## config.mk

```make
export PLATFORM = asap7
export DESIGN_NAME = vexec_unit_flat
export DESIGN_NICKNAME = d
export VERILOG_FILES = /design/src/rtl/vexec_if.sv /design/src/rtl/vexec_unit.sv /design/src/flat_wrapper.sv
export SDC_FILE = /design/constraint.sdc
export NUM_CORES = 2
export LEC_CHECK = 0
export ABC_AREA = 1
export BUFFER_PORTS_ARGS = -buffer_cell BUFx2_ASAP7_75t_R
export CORE_MARGIN = 1.5
export CORE_UTILIZATION = 44
export CORNER = BC
export CTS_BUF_LIST = BUFx8_ASAP7_75t_R
export CTS_CLUSTER_DIAMETER = 40
export DETAILED_ROUTE_END_ITERATION = 8
export HOLD_SLACK_MARGIN = 2.0
export PLACE_DENSITY_LB_ADDON = 0.1
export SLEW_MARGIN = 20
export SYNTH_ARGS = -nofsm -noshare
export SYNTH_HDL_FRONTEND = slang
export SYNTH_SLANG_ARGS = --single-unit
```

## constraint.sdc

```tcl
# times in ps, capacitances in fF
create_clock -name clk -period 1320 [get_ports clk]
set_input_delay 132 -clock clk [delete_from_list [all_inputs] [get_ports clk]]
set_output_delay 132 -clock clk [all_outputs]
set_load 3 [all_outputs]
```

## src/rtl/vexec_if.sv

```systemverilog
// Handshake and data bundle between the control unit / register file and
// the lane-serial vector execute stage. The sat signal exists only when
// VEXEC_SAT_EN is defined.
interface vexec_if;
  logic        start;
  logic        vector_op;
  logic [2:0]  vector_size;
  logic [2:0]  alu_ctrl;
  logic [3:0]  wa_in;
  logic [31:0] a0, a1, a2, a3, a4;
  logic [31:0] b0, b1, b2, b3, b4;
  logic        busy;
  logic        done;
  logic        we3;
  logic [3:0]  wa3;
  logic [31:0] wd1, wd2, wd3, wd4, wd5;
`ifdef VEXEC_SAT_EN
  logic        sat;
`endif

  modport master (
    output start, vector_op, vector_size, alu_ctrl, wa_in,
           a0, a1, a2, a3, a4, b0, b1, b2, b3, b4,
    input  busy, done, we3, wa3, wd1, wd2, wd3, wd4, wd5
`ifdef VEXEC_SAT_EN
    , sat
`endif
  );

  modport slave (
    input  start, vector_op, vector_size, alu_ctrl, wa_in,
           a0, a1, a2, a3, a4, b0, b1, b2, b3, b4,
    output busy, done, we3, wa3, wd1, wd2, wd3, wd4, wd5
`ifdef VEXEC_SAT_EN
    , sat
`endif
  );
endinterface

```

## src/rtl/vexec_unit.sv

```systemverilog
// Lane-serial vector execute stage. Latches two operand vectors, computes
// one lane per cycle in RUN, then issues a single write-back cycle.
// Optional feature macro: VEXEC_SAT_EN (signed-saturating ADD/SUB plus sat flag).
module vexec_unit #(
  parameter int MAX_LANES = 5,
  parameter int OPW       = 3
) (
  input  logic   clk,
  input  logic   reset,
  vexec_if.slave bus
);

  typedef enum logic [1:0] {IDLE, RUN, WRITE} state_t;

  state_t         r_state;
  state_t         w_next;
  logic [31:0]    r_a   [MAX_LANES];
  logic [31:0]    r_b   [MAX_LANES];
  logic [31:0]    r_res [MAX_LANES];
  logic [OPW-1:0] r_op;
  logic [3:0]     r_wa;
  logic [3:0]     r_wa3;
  logic [2:0]     r_n;
  logic [2:0]     r_idx;
  logic           r_satAny;

  logic           w_accept;
  logic [2:0]     w_nIn;
  logic           w_lastLane;
  logic [31:0]    w_opA;
  logic [31:0]    w_opB;
  logic [31:0]    w_sum;
  logic [31:0]    w_diff;
  logic [31:0]    w_lane;
  logic           w_laneSat;

  assign w_accept   = (r_state == IDLE) && bus.start && bus.vector_op;
  assign w_nIn      = (bus.vector_size > 3'(MAX_LANES)) ? 3'(MAX_LANES) : bus.vector_size;
  assign w_lastLane = (r_idx == (r_n - 3'd1));
  assign w_opA      = r_a[r_idx];
  assign w_opB      = r_b[r_idx];
  assign w_sum      = w_opA + w_opB;
  assign w_diff     = w_opA - w_opB;

  // Per-lane ALU: evaluates the currently indexed lane pair.
  always_comb begin
    w_lane    = '0;
    w_laneSat = 1'b0;
    case (r_op)
      3'b000: begin
        w_lane = w_sum;
`ifdef VEXEC_SAT_EN
        if ((w_opA[31] == w_opB[31]) && (w_sum[31] != w_opA[31])) begin
          w_lane    = w_opA[31] ? 32'h8000_0000 : 32'h7FFF_FFFF;
          w_laneSat = 1'b1;
        end
`endif
      end
      3'b001: begin
        w_lane = w_diff;
`ifdef VEXEC_SAT_EN
        if ((w_opA[31] != w_opB[31]) && (w_diff[31] != w_opA[31])) begin
          w_lane    = w_opA[31] ? 32'h8000_0000 : 32'h7FFF_FFFF;
          w_laneSat = 1'b1;
        end
`endif
      end
      3'b010:  w_lane = w_opA & w_opB;
      3'b011:  w_lane = w_opA | w_opB;
      3'b100:  w_lane = w_opA * w_opB;
      3'b101:  w_lane = w_opA ^ w_opB;
      default: w_lane = '0;
    endcase
  end

  // Next-state logic: zero-length vectors skip RUN, RUN ends on the last active lane.
  always_comb begin
    w_next = r_state;
    case (r_state)
      IDLE:    if (w_accept) w_next = (w_nIn == 3'd0) ? WRITE : RUN;
      RUN:     if (w_lastLane) w_next = WRITE;
      WRITE:   w_next = IDLE;
      default: w_next = IDLE;
    endcase
  end

  // State register.
  always_ff @(posedge clk or posedge reset) begin
    if (reset) r_state <= IDLE;
    else       r_state <= w_next;
  end

  // Operand capture, lane-by-lane result accumulation and destination latch.
  always_ff @(posedge clk or posedge reset) begin
    if (reset) begin
      for (int i = 0; i < MAX_LANES; i++) begin
        r_a[i]   <= '0;
        r_b[i]   <= '0;
        r_res[i] <= '0;
      end
      r_op     <= '0;
      r_wa     <= '0;
      r_wa3    <= '0;
      r_n      <= '0;
      r_idx    <= '0;
      r_satAny <= 1'b0;
    end else begin
      case (r_state)
        IDLE: begin
          if (w_accept) begin
            r_a[0] <= bus.a0; r_a[1] <= bus.a1; r_a[2] <= bus.a2; r_a[3] <= bus.a3; r_a[4] <= bus.a4;
            r_b[0] <= bus.b0; r_b[1] <= bus.b1; r_b[2] <= bus.b2; r_b[3] <= bus.b3; r_b[4] <= bus.b4;
            for (int i = 0; i < MAX_LANES; i++) r_res[i] <= '0;
            r_op     <= bus.alu_ctrl;
            r_wa     <= bus.wa_in;
            r_wa3    <= (w_nIn == 3'd0) ? bus.wa_in : 4'd0;
            r_n      <= w_nIn;
            r_idx    <= '0;
            r_satAny <= 1'b0;
          end
        end
        RUN: begin
          r_res[r_idx] <= w_lane;
          r_idx        <= r_idx + 3'd1;
          r_satAny     <= r_satAny | w_laneSat;
          if (w_lastLane) r_wa3 <= r_wa;
        end
        default: ;
      endcase
    end
  end

  assign bus.busy = (r_state != IDLE);
  assign bus.done = (r_state == WRITE);
  assign bus.we3  = (r_state == WRITE) && (r_n != 3'd0);
  assign bus.wa3  = r_wa3;
  assign bus.wd1  = r_res[0];
  assign bus.wd2  = r_res[1];
  assign bus.wd3  = r_res[2];
  assign bus.wd4  = r_res[3];
  assign bus.wd5  = r_res[4];
`ifdef VEXEC_SAT_EN
  assign bus.sat  = (r_state == WRITE) && r_satAny;
`endif

endmodule
```

## src/flat_wrapper.sv

```systemverilog
// flat-port wrapper written by rule: the top's interface ports become plain ports
module vexec_unit_flat 
#(
  parameter int MAX_LANES = 5,
  parameter int OPW       = 3
)
  (clk, reset, bus_start, bus_vector_op, bus_vector_size, bus_alu_ctrl, bus_wa_in, bus_a0, bus_a1, bus_a2, bus_a3, bus_a4, bus_b0, bus_b1, bus_b2, bus_b3, bus_b4, bus_busy, bus_done, bus_we3, bus_wa3, bus_wd1, bus_wd2, bus_wd3, bus_wd4, bus_wd5);
  vexec_if bus_i ();
  input  logic clk;
  input  logic reset;
  input wire logic [$bits(bus_i.start)-1:0] bus_start;
  input wire logic [$bits(bus_i.vector_op)-1:0] bus_vector_op;
  input wire logic [$bits(bus_i.vector_size)-1:0] bus_vector_size;
  input wire logic [$bits(bus_i.alu_ctrl)-1:0] bus_alu_ctrl;
  input wire logic [$bits(bus_i.wa_in)-1:0] bus_wa_in;
  input wire logic [$bits(bus_i.a0)-1:0] bus_a0;
  input wire logic [$bits(bus_i.a1)-1:0] bus_a1;
  input wire logic [$bits(bus_i.a2)-1:0] bus_a2;
  input wire logic [$bits(bus_i.a3)-1:0] bus_a3;
  input wire logic [$bits(bus_i.a4)-1:0] bus_a4;
  input wire logic [$bits(bus_i.b0)-1:0] bus_b0;
  input wire logic [$bits(bus_i.b1)-1:0] bus_b1;
  input wire logic [$bits(bus_i.b2)-1:0] bus_b2;
  input wire logic [$bits(bus_i.b3)-1:0] bus_b3;
  input wire logic [$bits(bus_i.b4)-1:0] bus_b4;
  output wire logic [$bits(bus_i.busy)-1:0] bus_busy;
  output wire logic [$bits(bus_i.done)-1:0] bus_done;
  output wire logic [$bits(bus_i.we3)-1:0] bus_we3;
  output wire logic [$bits(bus_i.wa3)-1:0] bus_wa3;
  output wire logic [$bits(bus_i.wd1)-1:0] bus_wd1;
  output wire logic [$bits(bus_i.wd2)-1:0] bus_wd2;
  output wire logic [$bits(bus_i.wd3)-1:0] bus_wd3;
  output wire logic [$bits(bus_i.wd4)-1:0] bus_wd4;
  output wire logic [$bits(bus_i.wd5)-1:0] bus_wd5;
  assign bus_i.start = bus_start;
  assign bus_i.vector_op = bus_vector_op;
  assign bus_i.vector_size = bus_vector_size;
  assign bus_i.alu_ctrl = bus_alu_ctrl;
  assign bus_i.wa_in = bus_wa_in;
  assign bus_i.a0 = bus_a0;
  assign bus_i.a1 = bus_a1;
  assign bus_i.a2 = bus_a2;
  assign bus_i.a3 = bus_a3;
  assign bus_i.a4 = bus_a4;
  assign bus_i.b0 = bus_b0;
  assign bus_i.b1 = bus_b1;
  assign bus_i.b2 = bus_b2;
  assign bus_i.b3 = bus_b3;
  assign bus_i.b4 = bus_b4;
  assign bus_busy = bus_i.busy;
  assign bus_done = bus_i.done;
  assign bus_we3 = bus_i.we3;
  assign bus_wa3 = bus_i.wa3;
  assign bus_wd1 = bus_i.wd1;
  assign bus_wd2 = bus_i.wd2;
  assign bus_wd3 = bus_i.wd3;
  assign bus_wd4 = bus_i.wd4;
  assign bus_wd5 = bus_i.wd5;
  vexec_unit #(.MAX_LANES(MAX_LANES), .OPW(OPW)) u_core (.clk(clk), .reset(reset), .bus(bus_i));
endmodule
```

==> results.toml <==
[status]
violations = "slew limit"
outcome = "complete, but fails checks"

[final_layout]
nets = 6377
diodes = 0
area_growth_pct = 11.1
final_common_cell = "INVx1"
layout-drive-gt1-share_pct = 26.3
mostFrequentLayoutCells = "INVx1, NOR2x1, BUFx2"
fin_area_um2 = 684

[grt]
grt_start_max_net_pins = 129
grtUsageTotal_pct = 12.8
grt_pass1_wl_mm = 25.6
grt-ovfl-total = 0
first_global_vias = 40500

[die]
core-area_um2 = 1390
start_util_pct = 44.2
die-width_um = 40.4
dieArea_um2 = 1630
die_h_um = 40.4
row_count = 138
io_pins = 501

[synthesis]
yosys_most_used_dff = "DFFASRHQNx1"
synth_seq_cells = 499
yosysSeqAreaShare_pct = 30.8
postSynthAreaPerCell_um2 = 0.127
synthDistinctLibCells = 44
syn_inst = 4835
yosysWarnings = 1
synth_area_um2 = 615
ys_async_sr_fraction_pct = 100

[place]
routabilityCongestion = 0.621
port_buffers = 500
postPlaceCellArea_um2 = 667
dp_hpwl_mm = 13.6

[clock_tree]
cts_hold_buf = 0
clock_sinks = 499
root_buffer = "BUFx8"
clockBufferDepth = 3
htreeDepth = 2
clkLatencyLatePin_ps = 79
postCtsSetupRepairBufs = 0
cts_tree = "done"
cts_buffers = 60
clk_pin_slew_ps = 13
cts_resized = 0

[critical_path]
start_kind = "register"
worstPathArrival_ps = 1305
crit_slowest_cell = "DFFASRHQNx1"
path_class = "reg -> reg"
end_kind = "register"
cp.required_ps = 1382
cp_max_fo = 53
critPathMostFrequentCell = "AO21x1"
slowest_delay_ps = 100

[timing]
post-route-period-util_pct = 94.1
rsz0062_at_grt = "false"
setup_tns_ps = 0
max-slew-margin-rel_pct = -14.8
finalSetupViolations = 0
clock_skew_ps = 10.9
min_period_ps = 1242
max_freq_mhz = 805
slew_viol_final = 50
worst-slew-pin-transition_ps = 367
finalHoldViolations = 0

[routing]
dr.pass1.iters = 4
vias = 45000
drc = 0
wl_mm = 17.7
drt_iter0_drc = 1061
viasPerCell = 7.45
postRouteAntennaNets = 0
wl_per_cell_um = 2.93

[min_path]
min_path_type = "reg -> reg"

[flow_run]
cap_violations = 0
-- kinds of logic (layout without fill, tap and decap cells) --
family	count (synthesis)	after routing	synth area share, %
flops	499	499	30.8
fa+ha+maj	394	394	13.0
buf+inv	1268	1633	10.5
other cells	1	499	0.00711
simple gates	1362	1362	19.9
compound gates	1060	1060	19.2
xor+xnor	251	251	6.55
-- area by class of cell --
cell class | instances | area (um2)
fillers | 7847 | 709
clock inverters | 28 | 2.32
flip-flops and latches | 499 | 189
inverters | 969 | 42.7
clock buffers | 80 | 14.0
tie cells | 499 | 21.8
well taps | 346 | 10.1
multi-input cells | 3067 | 361
repair buffers | 556 | 42.3
-- state kept, by name, indices dropped and copies added (netlist names) --
name            count
u_core.bus.wd2     32
u_core.r_n          3
u_core.bus.wd4     32
u_core.r_b        160
u_core.bus.wa3      4
u_core.r_wa         4
u_core.bus.wd1     32
u_core.r_op         3
u_core.bus.wd3     32
u_core.r_idx        3
u_core.r_a        160
u_core.r_state      2
u_core.bus.wd5     32
-- critical path: cells and delay by family, from the launching register on --
family,cells,cell delay [ps]
XOR/XNOR,4,120
flip-flops,1,100
adder cells (fa/ha/maj),6,299
buffers and inverters,4,159
AO/OA/AOI/OAI,16,350
AND/OR/NAND/NOR,5,123
-- path summary, 6_finish.rpt --
path,from,to,slack [ps],depth (start not counted)
max in group asynchronous,reset,u_core.bus.wd5[13],1088,4
worst min-delay path,u_core.bus.wd4[4],u_core.bus.wd4[4],40,1
worst max-delay path,u_core.r_idx[0],u_core.bus.wd1[30],78,35
worst min register to register,u_core.bus.wd4[4],u_core.bus.wd4[4],40,1
worst max register to register,u_core.r_idx[0],u_core.bus.wd1[30],78,35
min in group asynchronous,reset,u_core.r_a[10],71,2
-- cells in the mapped netlist, drive strengths merged, types with 9 or more instances --
cell | count | share of area, %
AOI22 | 16 | 0.38
OAI21 | 95 | 1.8
NOR2 | 573 | 8.2
FA | 391 | 13
AO32 | 63 | 1.2
NAND2 | 331 | 4.8
BUF | 299 | 3.6
AO22 | 44 | 0.94
OA211 | 25 | 0.47
OA21 | 41 | 0.68
XNOR2 | 33 | 0.86
INV | 969 | 6.9
OR4 | 10 | 0.17
OR2 | 9 | 0.13
AOI21 | 49 | 0.93
DFFASRHQN | 499 | 31
NAND3 | 13 | 0.38
AO21 | 464 | 6.6
AND2 | 379 | 5.4
AND3 | 41 | 0.59
OAI22 | 156 | 3.7
XOR2 | 218 | 5.7
OA22 | 105 | 2.5
-- routing by layer --
layer | vias up | wire length (um) | track usage, %
M1 | 15200 | - | -
M7 | - | 0 | 0
M4 | 446 | 2140 | 4.26
M5 | 4 | 586 | 2.43
M3 | 3025 | 8550 | 25.8
M2 | 26300 | 6410 | 30.3
M6 | 0 | 7 | 0
-- per-stage QoR --
step	utilization, %	instances	hold slack, ps	worst slack, ps
finish	49.1	6044	39.8	77.5
global route	49.1	6044	40.4	43.0
CTS	49.0	6042	39.8	94.6
detailed placement	47.9	5934	39.1	110
global placement	47.9	5934	39.3	114
floorplan	-	5333	38.0	228
Power is not shown: default switching activity piles up to over one toggle a cycle in this logic, so the estimate is an artifact.
